--- config.mk ---
export PLATFORM = ihp-sg13g2
export DESIGN_NAME = servo_pwm_multi_flat
export DESIGN_NICKNAME = d
export VERILOG_FILES = /design/src/rtl/servo_pwm_multi_if.sv /design/src/rtl/servo_pwm_multi.sv /design/src/flat_wrapper.sv
export SDC_FILE = /design/constraint.sdc
export NUM_CORES = 1
export LEC_CHECK = 0
export ABC_AREA = 1
export BUFFER_PORTS_ARGS = -buffer_cell sg13g2_buf_2
export CAP_MARGIN = 5
export CORE_MARGIN = 25
export CORE_UTILIZATION = 40
export CTS_BUF_LIST = sg13g2_buf_4 sg13g2_buf_8 sg13g2_buf_16
export CTS_CLUSTER_SIZE = 5
export DETAILED_ROUTE_END_ITERATION = 10
export GPL_TIMING_DRIVEN = 0
export PLACE_DENSITY_LB_ADDON = 0.12
export SLEW_MARGIN = 5
export SYNTH_ARGS = -nofsm -noshare
export SYNTH_HDL_FRONTEND = slang
export SYNTH_SLANG_ARGS = --single-unit
--- constraint.sdc ---
create_clock -name clk_i -period 6.2 [get_ports clk_i]
set_input_delay 0.62 -clock clk_i [delete_from_list [all_inputs] [get_ports clk_i]]
set_output_delay 0.62 -clock clk_i [all_outputs]
set_load 0.03 [all_outputs]
--- src/rtl/servo_pwm_multi_if.sv ---
// Target-position write port for servo_pwm_multi: valid/ready handshake
// carrying a channel index and an 8-bit position.
interface servo_pwm_multi_if #(
    parameter int CH_W = 2
);
    logic            wr_valid;
    logic            wr_ready;
    logic [CH_W-1:0] wr_ch;
    logic [7:0]      wr_pos;

    modport master (output wr_valid, output wr_ch, output wr_pos, input wr_ready);
    modport slave  (input wr_valid, input wr_ch, input wr_pos, output wr_ready);
endinterface

--- src/rtl/servo_pwm_multi.sv ---
// Multi-channel hobby-servo PWM generator. All channels share one frame
// counter; each channel slews its current position toward a written target
// once per frame and emits a pulse of MIN_PULSE + pos*STEP_CYCLES cycles
// aligned to counter 0.
module servo_pwm_multi #(
    parameter int NUM_CH        = 4,
    parameter int PERIOD_CYCLES = 200000,
    parameter int MIN_PULSE     = 10000,
    parameter int STEP_CYCLES   = 40,
    parameter int CH_W          = 2
) (
    input  logic                 clk_i,
    input  logic                 reset_i,
    input  logic                 ena_i,
    input  logic [7:0]           slew_i,
    servo_pwm_multi_if.slave     wr_if,
    output logic [NUM_CH-1:0]    pwm_out_o,
    output logic                 frame_start_o,
    output logic [NUM_CH-1:0]    settled_o
);

    localparam int CNT_W = $clog2(PERIOD_CYCLES);
    localparam logic [CNT_W-1:0] LAST = CNT_W'(PERIOD_CYCLES - 1);

    // Elaboration-time legality checks: the widest pulse must end inside the frame.
    if (MIN_PULSE + 255 * STEP_CYCLES >= PERIOD_CYCLES) begin : g_bad_timing
        $error("servo_pwm_multi: MIN_PULSE + 255*STEP_CYCLES must be < PERIOD_CYCLES");
    end
    if (NUM_CH < 1 || NUM_CH > 16) begin : g_bad_num_ch
        $error("servo_pwm_multi: NUM_CH must be in 1..16");
    end
    if ((1 << CH_W) < NUM_CH) begin : g_bad_ch_w
        $error("servo_pwm_multi: CH_W too narrow for NUM_CH");
    end

    logic [CNT_W-1:0]  cnt_q, cnt_d;
    logic              rdy_q;
    logic [7:0]        tgt_q [NUM_CH];
    logic [7:0]        cur_q [NUM_CH];
    logic [7:0]        cur_d [NUM_CH];
    logic [31:0]       thr   [NUM_CH];
    logic [NUM_CH-1:0] pwm_q;
    logic              fs_q;
    logic [NUM_CH-1:0] settled_q;
    logic              boundary;
    logic              wr_fire;
    logic              wr_hit;
    logic [31:0]       cnt_ext;

    // The last cycle of a frame is reserved for the slew update, so writes
    // are refused there and can never race it.
    assign boundary       = ena_i && (cnt_q == LAST);
    assign wr_if.wr_ready = rdy_q & ~boundary;
    assign wr_fire        = wr_if.wr_valid & wr_if.wr_ready;
    assign wr_hit         = wr_fire && (int'(wr_if.wr_ch) < NUM_CH);
    assign cnt_d          = (cnt_q == LAST) ? '0 : cnt_q + 1'b1;
    assign cnt_ext        = 32'(cnt_q);

    // Next position per channel (slew toward target) and pulse thresholds.
    always_comb begin
        for (int i = 0; i < NUM_CH; i++) begin
            cur_d[i] = cur_q[i];
            thr[i]   = 32'(MIN_PULSE) + 32'(cur_q[i]) * 32'(STEP_CYCLES);
            if (cur_q[i] != tgt_q[i]) begin
                if (tgt_q[i] > cur_q[i]) begin
                    if (slew_i == 8'd0 || (tgt_q[i] - cur_q[i]) <= slew_i)
                        cur_d[i] = tgt_q[i];
                    else
                        cur_d[i] = cur_q[i] + slew_i;
                end else begin
                    if (slew_i == 8'd0 || (cur_q[i] - tgt_q[i]) <= slew_i)
                        cur_d[i] = tgt_q[i];
                    else
                        cur_d[i] = cur_q[i] - slew_i;
                end
            end
        end
    end

    // Frame counter, registered pulse outputs and once-per-frame position update.
    always_ff @(posedge clk_i or posedge reset_i) begin
        if (reset_i) begin
            cnt_q <= '0;
            pwm_q <= '0;
            fs_q  <= 1'b0;
            for (int i = 0; i < NUM_CH; i++) cur_q[i] <= 8'd0;
        end else if (ena_i) begin
            cnt_q <= cnt_d;
            fs_q  <= (cnt_q == '0);
            for (int i = 0; i < NUM_CH; i++) pwm_q[i] <= (cnt_ext < thr[i]);
            if (cnt_q == LAST) begin
                for (int i = 0; i < NUM_CH; i++) cur_q[i] <= cur_d[i];
            end
        end
    end

    // Ready comes up one edge after reset release. Writes are accepted even
    // with ena low so a completed handshake never loses data.
    always_ff @(posedge clk_i or posedge reset_i) begin
        if (reset_i) begin
            rdy_q <= 1'b0;
            for (int i = 0; i < NUM_CH; i++) tgt_q[i] <= 8'd0;
        end else begin
            rdy_q <= 1'b1;
            if (wr_hit) tgt_q[wr_if.wr_ch] <= wr_if.wr_pos;
        end
    end

    // Per-channel settled flag, one cycle behind the position/target compare.
    always_ff @(posedge clk_i or posedge reset_i) begin
        if (reset_i) begin
            settled_q <= '1;
        end else begin
            for (int i = 0; i < NUM_CH; i++) settled_q[i] <= (cur_q[i] == tgt_q[i]);
        end
    end

    assign pwm_out_o     = pwm_q;
    assign frame_start_o = fs_q;
    assign settled_o     = settled_q;

endmodule

--- src/flat_wrapper.sv ---
// flat-port wrapper written by rule: the top's interface ports become plain ports
module servo_pwm_multi_flat 
#(
    parameter int NUM_CH        = 4,
    parameter int PERIOD_CYCLES = 200000,
    parameter int MIN_PULSE     = 10000,
    parameter int STEP_CYCLES   = 40,
    parameter int CH_W          = 2
)
  (clk_i, reset_i, ena_i, slew_i, pwm_out_o, frame_start_o, settled_o, wr_if_wr_valid, wr_if_wr_ch, wr_if_wr_pos, wr_if_wr_ready);
  servo_pwm_multi_if #(.CH_W(CH_W)) wr_if_i ();
  input  logic clk_i;
  input  logic reset_i;
  input  logic ena_i;
  input  logic [7:0] slew_i;
  output logic [NUM_CH-1:0] pwm_out_o;
  output logic frame_start_o;
  output logic [NUM_CH-1:0] settled_o;
  input wire logic [$bits(wr_if_i.wr_valid)-1:0] wr_if_wr_valid;
  input wire logic [$bits(wr_if_i.wr_ch)-1:0] wr_if_wr_ch;
  input wire logic [$bits(wr_if_i.wr_pos)-1:0] wr_if_wr_pos;
  output wire logic [$bits(wr_if_i.wr_ready)-1:0] wr_if_wr_ready;
  assign wr_if_i.wr_valid = wr_if_wr_valid;
  assign wr_if_i.wr_ch = wr_if_wr_ch;
  assign wr_if_i.wr_pos = wr_if_wr_pos;
  assign wr_if_wr_ready = wr_if_i.wr_ready;
  servo_pwm_multi #(.NUM_CH(NUM_CH), .PERIOD_CYCLES(PERIOD_CYCLES), .MIN_PULSE(MIN_PULSE), .STEP_CYCLES(STEP_CYCLES), .CH_W(CH_W)) u_core (.clk_i(clk_i), .reset_i(reset_i), .ena_i(ena_i), .slew_i(slew_i), .wr_if(wr_if_i), .pwm_out_o(pwm_out_o), .frame_start_o(frame_start_o), .settled_o(settled_o));
endmodule
# Word-level counts from Yosys, hierarchy flattened
# Cells that the tools add are included.
dict set report word_totals {
  reg_bits 92
  wordCells 101
}
dict set report op_classes {
  eq_ne 9
  bitwise_logic 4
  addsub 21
  n_mux 16
  n_reduce_logical 16
  mul 4
  magnitude_cmp 18
}
# op n
set op_table {}
lappend op_table {{less-than comparator 18 x 32 -> 1 bit} 4}
lappend op_table {{2-to-1 mux 8 bit} 13}
lappend op_table {{subtractor 8 bit} 12}
lappend op_table {{less-or-equal comparator 8 bit} 8}
lappend op_table {{adder 14 x 14 -> 15 bit (first input constant)} 4}
lappend op_table {{multiplier 8 x 3 -> 11 bit (second input constant)} 4}
lappend op_table {{adder 8 bit} 4}
lappend op_table {{bitwise mux 32 bit} 1}
lappend op_table {{equality test 8 bit} 4}
lappend op_table {{> comparator 8 bit} 4}
lappend op_table {{!= test 8 bit} 4}
lappend op_table {{adder 18 x 1 -> 18 bit (second input constant)} 1}
lappend op_table {{equality test 18 bit (second input constant)} 1}
lappend op_table {{logical NOT 18 bit} 1}
lappend op_table {{2-to-1 mux 18 bit} 1}
lappend op_table {{demux 8 bit (select 2 bit)} 1}
lappend op_table {{AND reduction 3 bit} 4}
lappend op_table {{logical NOT 8 bit} 1}
lappend op_table {{logical OR 1 bit} 8}
lappend op_table {{>= comparator 3 bit (second input constant)} 1}
lappend op_table {{less-than comparator 3 x 1 -> 1 bit (second input constant)} 1}
lappend op_table {{NOT 2 -> 3 bit} 1}
lappend op_table {{AND 1 bit} 2}
lappend op_table {{logical AND 1 bit} 2}
lappend op_table {{NOT 1 bit} 1}

# Depth between registers and ports, before layout
# Gate-level depths: netlist of the first run.
dict set report depth {
  word_depth 6
  ltp_mapped 24
  ltp_nobuf 22
}

# Worst setup path after synthesis of the first run
# No wires, ideal clock.
dict set report synth_timing {
  kind {input to register}
  startpoint {in ena_i}
  endpoint {reg u_core.tgt_q[15] (netlist name)}
  setup_slack_ns 4.106
  t_arrival_ns 1.967
  stages 15
  required_time_ns 6.073
  cell_sequence {buf_2 > inv_2 > nor2_2 > nand2_2 > nor3_1 > nor2b_1 > buf_4 > nor2b_1 > and2_1 > buf_2 > nand3_1 > buf_2 > buf_4 > nand2_1 > o21ai_1}
}
dict set report synth_between {
  elab_chain_cells 4
}
# item line
set synth_rtl {}
lappend synth_rtl {{from (decl)} flat_wrapper.sv:14} ;# input logic ena_i;
lappend synth_rtl {{logical AND 1 bit} servo_pwm_multi.sv:52} ;# assign boundary = ena_i && (cnt_q == LAST);
lappend synth_rtl {{NOT 1 bit} servo_pwm_multi.sv:53} ;# assign wr_if.wr_ready = rdy_q & ~boundary;
lappend synth_rtl {{AND 1 bit} servo_pwm_multi.sv:53}
lappend synth_rtl {{net wr_if_wr_ready} flat_wrapper.sv:22} ;# output wire logic [$bits(wr_if_i.wr_ready)-1:0] wr_if_wr_ready;
lappend synth_rtl {{AND 1 bit} servo_pwm_multi.sv:54} ;# assign wr_fire = wr_if.wr_valid & wr_if.wr_ready;
lappend synth_rtl {{to (signal, indexed assignment)} servo_pwm_multi.sv:105} ;# if (wr_hit) tgt_q[wr_if.wr_ch] <= wr_if.wr_pos;
lappend synth_rtl {{to (decl)} servo_pwm_multi.sv:38} ;# logic [7:0] tgt_q [NUM_CH];
# The timed path passes the listed nets, and every way through them passes these cells.
# A chain may end at the register's enable or synchronous reset.

# Worst setup path in the final report of the first run
dict set report layout_timing {
  startpoint {in slew_i[2]}
  endpoint {reg u_core.cur_q[2] (netlist name)}
}
dict set report layout_between {
  elab_chain_cells 4
  word_cells_on_any_way 10
  cone_classes {2 x add/sub; 2 x order compare; 3 x mux; 3 x reduce/logical}
}
# item line
set layout_rtl {}
lappend layout_rtl {{from (decl)} flat_wrapper.sv:15} ;# input logic [7:0] slew_i;
lappend layout_rtl {{less-or-equal comparator 8 bit, or another cell as far along} servo_pwm_multi.sv:71} ;# if (slew_i == 8'd0 || (cur_q[i] - tgt_q[i]) <= slew_i)
lappend layout_rtl {{logical OR 1 bit, on equally long branches} {servo_pwm_multi.sv:71, servo_pwm_multi.sv:66}}
lappend layout_rtl {{2-to-1 mux 8 bit, on equally long branches} {servo_pwm_multi.sv:71, servo_pwm_multi.sv:66}}
lappend layout_rtl {{2-to-1 mux 8 bit (*)} servo_pwm_multi.sv:65} ;# if (tgt_q[i] > cur_q[i]) begin
lappend layout_rtl {{to (decl)} servo_pwm_multi.sv:39} ;# logic [7:0] cur_q [NUM_CH];
# Mark *: on every way between the ends. The rest lies on a longest branch, timed or not.

==> impl_metrics.tcl, run 1 <==
set metrics [dict create \
    synthCells 2077 \
    vias_per_cell 5.843 \
    outcome "complete, but fails checks" \
    final_common_cell "nand2_1" \
    grt_pass1_vias 12310 \
    clk_latency_ns 0.31 \
    avgSynthCellArea_um2 10.72 \
    holdPathEnd "u_core.pwm_out_o[2]$_DFFE_PP0P_" \
    critical_path.max_fanout 8 \
    cts-resized-gates 0 \
    crit_chain "buf_1, buf_2, buf_1, buf_2, buf_1, nor4_1, nand2_1, buf_2, buf_1, inv_1, a21oi_1, buf_4, buf_1, nand2_2, buf_8, nand2_2, nand3_1, nand2_1, nand2_2, nand2_2" \
    leakage_nw 2040 \
    fin_cells 2199 \
    slew_viol_final 0 \
    seqCellArea_um2 4507 \
    num_rows 62 \
    numPortBuffers 22 \
    critPathRequiredTime_ns 6.39 \
    cts-root-buf "buf_8" \
    r2r-end "u_core.tgt_q[16]$_DFFE_PP0P_" \
    yosysSeqAreaShare_pct 20.24 \
    fp.dieArea_um2 81780 \
    cp.arrival_ns 3.33 \
    die_y_um 286.0 \
    routedWlPerCell_um 26.67 \
    cts_setup_buffers 0 \
    fin_crit_sh_pct 50.56 \
    ys_ff_latch 92 \
    drt_iter0_markers 807 \
    antenna_cells 0 \
    worstHoldPathCells 2 \
    syn_to_final_growth_pct 6.933 \
    num-fill-cells 3690 \
    cts_hold_buf 0 \
    critPathSlowestCell "inv_1" \
    gr-usage-metal3_pct 15.35 \
    regToRegSetupSlack_ns 3.51 \
    grt_max_degree 17 \
    ctsHtreeMaxLevel 4 \
    regToRegStartpoint "u_core.cnt_q[10]$_DFFE_PP0P_" \
    cts_sinks 92 \
    dp_cells 2178 \
    grt.busiest_layer "Metal2" \
    die_w_um 286.0 \
    cap_violations 0 \
    drive_gt1_share_pct 11.05 \
    wl_metal3_mm 26.05 \
    tap_cells 0 \
    ys_types 37 \
    wl_metal4_mm 2.658 \
    drcViolationCount 0 \
    metal4_usage_pct 0.4156 \
    ios 32 \
    core_um2 55120 \
    num_vias 12850 \
    use_metal2_pct 22.99 \
    routabilityCongestion 0.4949 \
    hp-class "reg -> reg" \
    relSlewSlack_pct 84.67 \
    setup_viol 0 \
    dpl.hpwl_mm 47.48 \
    p_sw_w 0.0008517 \
    r2r_cells 17 \
    antenna_found_initial 0 \
    fin_setup_tns_ns 0 \
    p_comb_share_pct 39.4 \
    path_class "in -> reg" \
    grtUsageTotal_pct 9.492 \
    hold_start "u_core.pwm_out_o[2]$_DFFE_PP0P_" \
    synth_fp_nets 2099 \
    cts.path.max_buffers 2 \
    end_kind "register" \
    layout_common_cells "nand2_1 (601), nor2_1 (228), nand3_1 (226)" \
    switching_share_pct 33.88 \
    grt_pass1_wl_mm 87.47 \
    initial_core_util_pct 40.40 \
    overflow 0 \
    cp_slowest_stage_delay_ns 0.30 \
    wl_metal2_mm 29.95 \
    clock-skew-final_ns 0.005575 \
    finalCriticalPeriod_ns 3.135 \
    irDropWorstVdd_uv 3114 \
    hold_violations 0 \
    wl_mm 58.66 \
    seqPwrFrac_pct 36.3 \
    violations "fanout limit" \
    drv_fanout 1 \
    crit_top_cell "buf_1" \
    first_pass_iters 5 \
    clkTransAtPathRegs_ns 0.03 \
    syn_area_um2 22270 \
    numCtsBuffers 17 \
    nets 2219 \
    power_density_nw_per_um2 105.6 \
    critPathLaunchType "input pin" \
    p_clk_share_pct 24.3 \
    fmax_mhz 319.0 \
    p_int_w 0.001660 \
    multi_input_area_um2 14730 \
    rsz0062_at_grt "false" \
    cts_tree "built" \
    yosys_warnings 1 \
    detail-route-antenna-nets 0 \
    worst-slew-pin-transition_ns 0.3845 \
]
[per-layer routing]
layer | part of all wire (%) | vias up
Metal5 | 0.0085 | -
Metal4 | 4.5 | 2
Metal3 | 44 | 365
Metal2 | 51 | 5749
Metal1 | - | 6732
[how the worst max path moves through the flow]
stage | start | endpoint | slack [ns]
after floorplan | reset_i | u_core.cnt_q[0]$_DFFE_PP0P_ | 3.78
after global placement | reset_i | u_core.cur_q[0]$_DFFE_PP0P_ | 2.84
after detailed placement | slew_i[2] | u_core.cur_q[2]$_DFFE_PP0P_ | 2.72
after CTS | slew_i[2] | u_core.cur_q[2]$_DFFE_PP0P_ | 3.07
after global routing | slew_i[2] | u_core.cur_q[2]$_DFFE_PP0P_ | 2.85
final | slew_i[2] | u_core.cur_q[2]$_DFFE_PP0P_ | 3.07
[critical path: cells and delay by family]
family                 cells  cell delay, ns
AND/OR/NAND/NOR            8            0.57
buffers and inverters     11            2.00
AO/OA/AOI/OAI              1            0.14
[cells by family after synthesis]
logic type,Yosys count,synth area share [%]
flops,92,20.24
simple gates,1273,46.17
xor+xnor,192,12.51
other cells,1,0.03259
compound gates,171,7.445
buf+inv,348,13.61
[through the flow]
step | total power, W | utilization (%) | hold WS, ns | instance area (um^2) | setup WS [ns]
after detailed placement | 0.001896 | 41.81 | 0.2849 | 23040 | 2.724
after CTS | 0.002516 | 43.21 | 0.2956 | 23820 | 3.066
after global routing | 0.002663 | 43.21 | 0.3062 | 23820 | 2.847
after floorplan | 0.001656 | - | 0.2771 | 22270 | 3.784
final | 0.002514 | 43.21 | 0.2904 | 23820 | 3.065
after global placement | 0.001862 | 40.77 | 0.2827 | 22470 | 2.840
[power by group through the flow]
stage          combinational [W]  clock [W]  sequential [W]
2_1_floorplan           0.000741          0        0.000915
3_3_place_gp            0.000938          0        0.000924
3_5_place_dp            0.000975          0        0.000920
4_1_cts                 0.000980   0.000624        0.000913
5_1_grt                  0.00110   0.000649        0.000918
6_report                0.000991   0.000610        0.000913
[registers in the layout, indices dropped and copies added (netlist names)]
register and flops:
u_core.cur_q 32, u_core.tgt_q 32, u_core.cnt_q 18, u_core.pwm_out_o 4, u_core.settled_o 4, u_core.frame_start_o 1
u_core.rdy_q 1
[synthesized netlist by cell type (all sizes together)]
| library cell | instances | area (um^2) |
|---|---|---|
| a221oi | 2 | 29.03 |
| nand2b | 67 | 624.2 |
| tiehi | 1 | 7.258 |
| nand2 | 659 | 4993 |
| a22oi | 5 | 54.24 |
| nand3b | 2 | 25.40 |
| nor2b | 32 | 301.2 |
| and2 | 3 | 27.22 |
| xnor2 | 140 | 2032 |
| and3 | 6 | 76.20 |
| a21o | 9 | 114.3 |
| or2 | 2 | 18.14 |
| nand4 | 7 | 76.20 |
| inv | 210 | 1188 |
| nor4 | 9 | 119.8 |
| dfrbpq | 92 | 4507 |
| nand3 | 226 | 2050 |
| a21oi | 70 | 689.5 |
| nor3 | 18 | 163.3 |
| xor2 | 52 | 754.8 |
| o21ai | 85 | 771.1 |
| nor2 | 242 | 1807 |
| buf | 138 | 1842 |
[cell type report]
cell class | instances | share of cell area (%)
timing repair buffer | 101 | 3.245
buffer | 138 | 7.733
tie | 1 | 0.03047
sequential | 92 | 18.92
clock buffer | 17 | 3.146
multi-input combinational | 1636 | 61.84
inverter | 210 | 4.990
clock inverter | 4 | 0.09142
No activity file was read; power rests on OpenSTA's default activity.
==> run 2: changes to the inputs <==
ABC_AREA = 0   (was 1)
clock period = 2.63 ns   (was 6.2 ns; I/O delays follow)
==> run 2 against run 1 <==
The flow still finishes with violations (fanout limit). Power increased by 150%. Clock-buffer cell count did not move. Die area grew 14%. Sequential cell count unchanged. First-iteration DRC count is 100% higher. Routed wire length up 47%.
==> impl_metrics.tcl, run 2 <==
set metrics [dict create \
    outcome "complete, but fails checks" \
    violations "fanout limit" \
    grt.busiest_layer "Metal2" \
    dp_cells 2410 \
    antenna_cells 0 \
    ys_top_cells_by_count "nand2_1 (230), o21ai_1 (214), nor2_1 (186)" \
    antenna_found_initial 0 \
    fmax_mhz 383.7 \
    routedWlPerCell_um 35.02 \
    drive_gt1_share_pct 12.41 \
    critPathSlowestCell "buf_4" \
    fp.dieArea_um2 92900 \
    cts_tree "built" \
    ctsHtreeMaxLevel 4 \
    final_common_cell "buf_1" \
    detail-route-antenna-nets 0 \
    dpl-instance-area_um2 27360 \
    initial_core_util_pct 40.38 \
    leakage_nw 2345 \
    critPathLaunchType "input pin" \
    synthTopCellsByArea "dfrbpq_1 (17%), o21ai_1 (7.5%), xnor2_1 (7.3%), nand2_1 (6.4%), a21oi_1 (5.5%)" \
    synthCells 2224 \
    crit_chain "buf_2, buf_4, buf_1, buf_4, buf_1, buf_4, o21ai_1, nand2_1, o21ai_1, a221oi_1, nor3_1, a221oi_1, buf_2, buf_4, buf_4, mux2_1, a221oi_1" \
    reg.largest.list "u_core.cur_q x32, u_core.tgt_q x32, u_core.cnt_q x18" \
    clock-skew-final_ns 0.006599 \
    worst-path-buf-inv 9 \
    relSlewSlack_pct 76.33 \
    first_pass_iters 5 \
    cp_slowest_stage_delay_ns 0.21 \
    fin_crit_sh_pct 99.11 \
    grt_pass1_wl_mm 123.1 \
    path_class "in -> reg" \
    hp-class "in -> reg" \
    clk_latency_ns 0.32 \
    fin_cells 2458 \
    irDropWorstVdd_uv 4899 \
    rsz0062_at_grt "true" \
    num_vias 17260 \
    cts_hold_buf 0 \
    drt_iter0_markers 1613 \
    drv_fanout 1 \
    stdcell_area_um2 28600 \
    drcViolationCount 0 \
    metal4_usage_pct 0.9302 \
    numCtsBuffers 17 \
    cts-root-buf "buf_8" \
    numPortBuffers 21 \
    synth_top_area_share_pct 17.36 \
    grtUsageTotal_pct 11.82 \
    critPathRequiredTime_ns 2.79 \
    yosys_warnings 1 \
    gr-usage-metal3_pct 19.21 \
    tap_cells 0 \
    core_um2 64310 \
    finalCriticalPeriod_ns 2.606 \
    critical_path.max_fanout 8 \
    synth_top_area_cell "dfrbpq_1" \
    layout_common_cells "buf_1 (276), nand2_1 (229), o21ai_1 (214)" \
    routabilityCongestion 0.4824 \
    num_rows 67 \
    wl_mm 86.07 \
    ys_ff_latch 92 \
    end_kind "register" \
    grt_pass1_vias 15960 \
    overflow 0 \
    power_density_nw_per_um2 217.5 \
    use_metal2_pct 27.85 \
    vias_per_cell 7.022 \
    die_y_um 304.8 \
    yosysMostFrequentCell "nand2_1" \
    yosysSeqAreaShare_pct 17.36 \
    syn_to_final_growth_pct 10.12 \
    nets 2478 \
    worst-slew-pin-transition_ns 0.5935 \
    slew_viol_final 0 \
    total_power_w 0.006220 \
    avgSynthCellArea_um2 11.68 \
    clkTransAtPathRegs_ns 0.03 \
    setup_viol 0 \
    path_delay_family "buffers and inverters" \
    ys_types 39 \
    grt_max_degree 17 \
    crit_top_cell "buf_4" \
    cap_violations 0 \
    ios 32 \
    cts_sinks 92 \
    die_w_um 304.8 \
    cp.arrival_ns 2.77 \
    syn_area_um2 25970 \
    synth_fp_nets 2246 \
    synth_ff_type "dfrbpq_1" \
    dpl.hpwl_mm 69.19 \
    hold_violations 0 \
    cts.path.max_buffers 2 \
]
## run 2: final timing paths
| check | startpoint | end | slack [ns] | depth (start not counted) |
|---|---|---|---|---|
| max | slew_i[2] | u_core.cur_q[31]$_DFFE_PP0P_ | 0.02 | 17 |
| min | ena_i | u_core.cnt_q[0]$_DFFE_PP0P_ | 0.15 | 2 |
| max reg2reg | u_core.tgt_q[26]$_DFFE_PP0P_ | u_core.cur_q[31]$_DFFE_PP0P_ | 0.10 | 17 |
| min reg2reg | u_core.cnt_q[2]$_DFFE_PP0P_ | u_core.cnt_q[2]$_DFFE_PP0P_ | 0.29 | 1 |
| max in group asynchronous | reset_i | u_core.cnt_q[16]$_DFFE_PP0P_ | 1.23 | 6 |
| min in group asynchronous | reset_i | u_core.cur_q[20]$_DFFE_PP0P_ | 0.61 | 3 |
## run 2: cells by family after synthesis
logic type,after synthesis,synth area share [%]
and+or+nand+nor,914,30.78
AOI/OAI and AO/OA,598,24.33
buffers and inverters,374,13.06
xor gates and xnor gates,191,10.68
DFF,92,17.36
muxes,54,3.773
other,1,0.02795
## run 2: repair_timing
item,in CTS,in global routing
resized for setup,25,59
pin swaps,4,27
setup buffers,4,23
endpoints found under the setup margin,46,48
## run 2: stage by stage
step | utilization (%) | worst slack [ns] | setup TNS, ns | hold slack [ns]
detailed placement | 42.54 | -0.8788 | -18.47 | 0.2856
floorplan | - | 0.5376 | 0 | 0.2689
global placement | 40.68 | -0.5957 | -48.95 | 0.2830
CTS | 43.89 | -0.03408 | -0.03408 | 0.1073
finish | 44.47 | 0.02351 | 0 | 0.1504
global route | 44.47 | -0.02894 | -0.03132 | 0.1202
## run 2: per-layer routing
metal,wire length [um],vias to the layer above
Metal1,-,8224
Metal2,39660,8133
Metal3,38870,866
Metal4,7069,37
Metal5,474,-
## run 2: area by class of cell
class,instances,area [um^2]
fillers,4195,35710
multi-input cells,1757,18170
flip-flops and latches,92,4507
plain buffers,286,2903
repair buffers,213,1735
clock buffers,17,749.3
inverters,88,508.0
clock inverters,4,21.77
tie cells,1,7.258
## run 2: report_power, final
part	switching (W)	internal [W]	total (W)
Clock	0.000526	0.000918	0.00145
Combinational	0.00154	0.00114	0.00268
Sequential	0.0000472	0.00204	0.00209
Total	0.00211	0.00410	0.00622
==> run 3: changes to the inputs <==
CORE_UTILIZATION = 54   (was 40)
SETUP_SLACK_MARGIN = 0.4   (was not set)
==> run 3 against run 2 <==
The run still ends with fanout limit unresolved. Power is 6.7% higher. Highest routed layer unchanged. Core utilization rose by 22 points. First-iteration DRC count rose by 9.9%. Critical endpoint is now u_core.cur_q[17]$_DFFE_PP0P_. Cell count rose by 5.9%. Clock power is essentially flat. Critical path type is now reg -> reg. Critical path depth up 3. Hold slack lost 0.0031 ns. Clock-buffer cell count unchanged.
==> impl_metrics.tcl, run 3 (synthesis gave the netlist of run 2 again) <==
set metrics [dict create \
    outcome "complete, but fails checks" \
    violations "fanout limit" \
    crit_chain "buf_8, buf_16, nor2b_2, a221oi_1, buf_2, or2_1, xnor2_1, a22oi_1, buf_2, nand4_1, a221oi_1, buf_2, buf_1, a22oi_1, buf_4, nor2_2, buf_8, nor2_2, a221oi_1, a21o_1" \
    tap_cells 0 \
    numPortBuffers 21 \
    hp-class "in -> reg" \
    drt_iter0_markers 1773 \
    irDropWorstVdd_uv 4693 \
    wl_mm 84.33 \
    drcViolationCount 0 \
    detail-route-antenna-nets 0 \
    end_kind "register" \
    clock-skew-final_ns 0.004923 \
    finalCriticalPeriod_ns 2.430 \
    overflow 0 \
    metal4_usage_pct 2.749 \
    cts-root-buf "buf_8" \
    cts.path.max_buffers 2 \
    cp.arrival_ns 2.62 \
    pre_cts_ws_ns -0.6611 \
    rsz0062_at_grt "true" \
    ctsHtreeMaxLevel 4 \
    wl_metal4_mm 11.42 \
    critical_path.max_fanout 7 \
    fp.dieArea_um2 72520 \
    fmax_mhz 411.6 \
    initial_core_util_pct 55.19 \
    dpl-instance-area_um2 27360 \
    grt_max_degree 17 \
    final_common_cell "buf_1" \
    antenna_found_initial 0 \
    clk_latency_ns 0.31 \
    setup_viol 0 \
    fin_crit_sh_pct 92.39 \
    core_um2 47060 \
    layout_common_cells "buf_1 (340), nand2_1 (217), o21ai_1 (214)" \
    num_vias 18520 \
    fin_setup_tns_ns 0 \
    leakage_nw 1190 \
    hold_violations 0 \
    setup_slack_ns 0.2002 \
    vias_per_cell 7.116 \
    dpl.hpwl_mm 63.50 \
    nets 2622 \
    die_y_um 269.3 \
    relSlewSlack_pct 82.28 \
    critPathSlowestCell "dfrbpq_2" \
    antenna_cells 0 \
    clkTransAtPathRegs_ns 0.03 \
    drv_fanout 1 \
    critPathLaunchType "register" \
    finish.utilization_pct 66.09 \
    cts_sinks 92 \
    wl_metal2_mm 35.88 \
    grt_pass1_wl_mm 122.7 \
    cp_slowest_stage_delay_ns 0.19 \
    grt_pass1_vias 16720 \
    path_class "reg -> reg" \
    use_metal2_pct 34.48 \
    cts_tree "built" \
    die_w_um 269.3 \
    syn_to_final_growth_pct 19.75 \
    grt.busiest_layer "Metal2" \
    drive_gt1_share_pct 17.06 \
    stdcell_area_um2 31100 \
    routabilityCongestion 0.5179 \
    grtUsageTotal_pct 14.78 \
    cap_violations 0 \
    reg.largest.list "u_core.cur_q x32, u_core.tgt_q x32, u_core.cnt_q x18" \
    numCtsBuffers 17 \
    ios 32 \
    wl_metal3_mm 36.50 \
    routedWlPerCell_um 32.41 \
    power_density_nw_per_um2 213.3 \
    cts_hold_buf 0 \
    num_rows 57 \
    worst-slew-pin-transition_ns 0.4443 \
    gr-usage-metal3_pct 23.14 \
    critPathRequiredTime_ns 2.82 \
    first_pass_iters 5 \
    slew_viol_final 0 \
]
## run 3: cell types whose count changed in the layout (fill, tap and decap cells not counted), moves of 8 or more
cell	previous run	this run
a21oi_1	152	139
a21oi_2	10	23
buf_1	276	340
buf_16	16	28
buf_2	149	168
buf_4	51	67
buf_8	24	57
nand2_1	229	217
nand2_2	7	19
nor2_1	182	173
nor2_2	8	17
nor4_1	33	25
nor4_2	4	12
## run 3: report_power, final
part | switching, W | internal (W)
registers | 0.0000464 | 0.00204
logic | 0.00165 | 0.00144
clock network | 0.000535 | 0.000917
## run 3: layout make-up
type                       instances  area [um^2]
buffer                           286         3110
clock buffer                      17        749.3
clock inverter                     4        21.77
fill                            2567        15960
inverter                          88        513.5
multi-input combinational       1757        18460
sequential                        92         4514
tie                                1        7.258
timing repair buffer             357         3720
## run 3: timing repair
item                                   CTS  global route
resized for setup                      182           132
setup endpoints to repair               65            54
pin swaps                              103           112
endpoints found under the hold margin    0             0
setup buffers                          122            48
## run 3: path summary, 6_finish.rpt
kind | from | end | slack (ns) | cells after the start
hold reg to reg | u_core.cnt_q[0]$_DFFE_PP0P_ | u_core.cnt_q[0]$_DFFE_PP0P_ | 0.30 | 1
setup / recovery | u_core.tgt_q[16]$_DFFE_PP0P_ | u_core.cur_q[17]$_DFFE_PP0P_ | 0.20 | 20
max in group asynchronous | reset_i | u_core.cur_q[4]$_DFFE_PP0P_ | 1.40 | 5
setup reg to reg | u_core.tgt_q[16]$_DFFE_PP0P_ | u_core.cur_q[17]$_DFFE_PP0P_ | 0.20 | 20
min in group asynchronous | reset_i | u_core.tgt_q[22]$_DFFE_PP0P_ | 0.55 | 3
hold / removal | ena_i | u_core.cnt_q[0]$_DFFE_PP0P_ | 0.15 | 2
## run 3: per-stage QoR
| stage | hold WS, ns | total power, W | std cells |
|---|---|---|---|
| after global routing | 0.1145 | 0.006900 | 2602 |
| after CTS | 0.1193 | 0.006398 | 2554 |
| after floorplan | 0.2689 | 0.003993 | 2224 |
| after detailed placement | 0.2859 | 0.004578 | 2411 |
| after global placement | 0.2836 | 0.004453 | 2245 |
| final | 0.1473 | 0.006634 | 2602 |
## run 3: critical path: cells and delay by family (launching register included)
kind | cells | cell delay (ns)
AOI/OAI and AO/OA | 6 | 0.79
buffers and inverters | 8 | 0.75
and+or+nand+nor | 5 | 0.46
DFF | 1 | 0.19
xor gates and xnor gates | 1 | 0.11
## run 3: routing by layer
| layer | part of all wire, % | up-vias |
|---|---|---|
| Metal5 | 0.63 | - |
| Metal1 | - | 8496 |
| Metal2 | 43 | 8565 |
| Metal4 | 14 | 58 |
| Metal3 | 43 | 1397 |
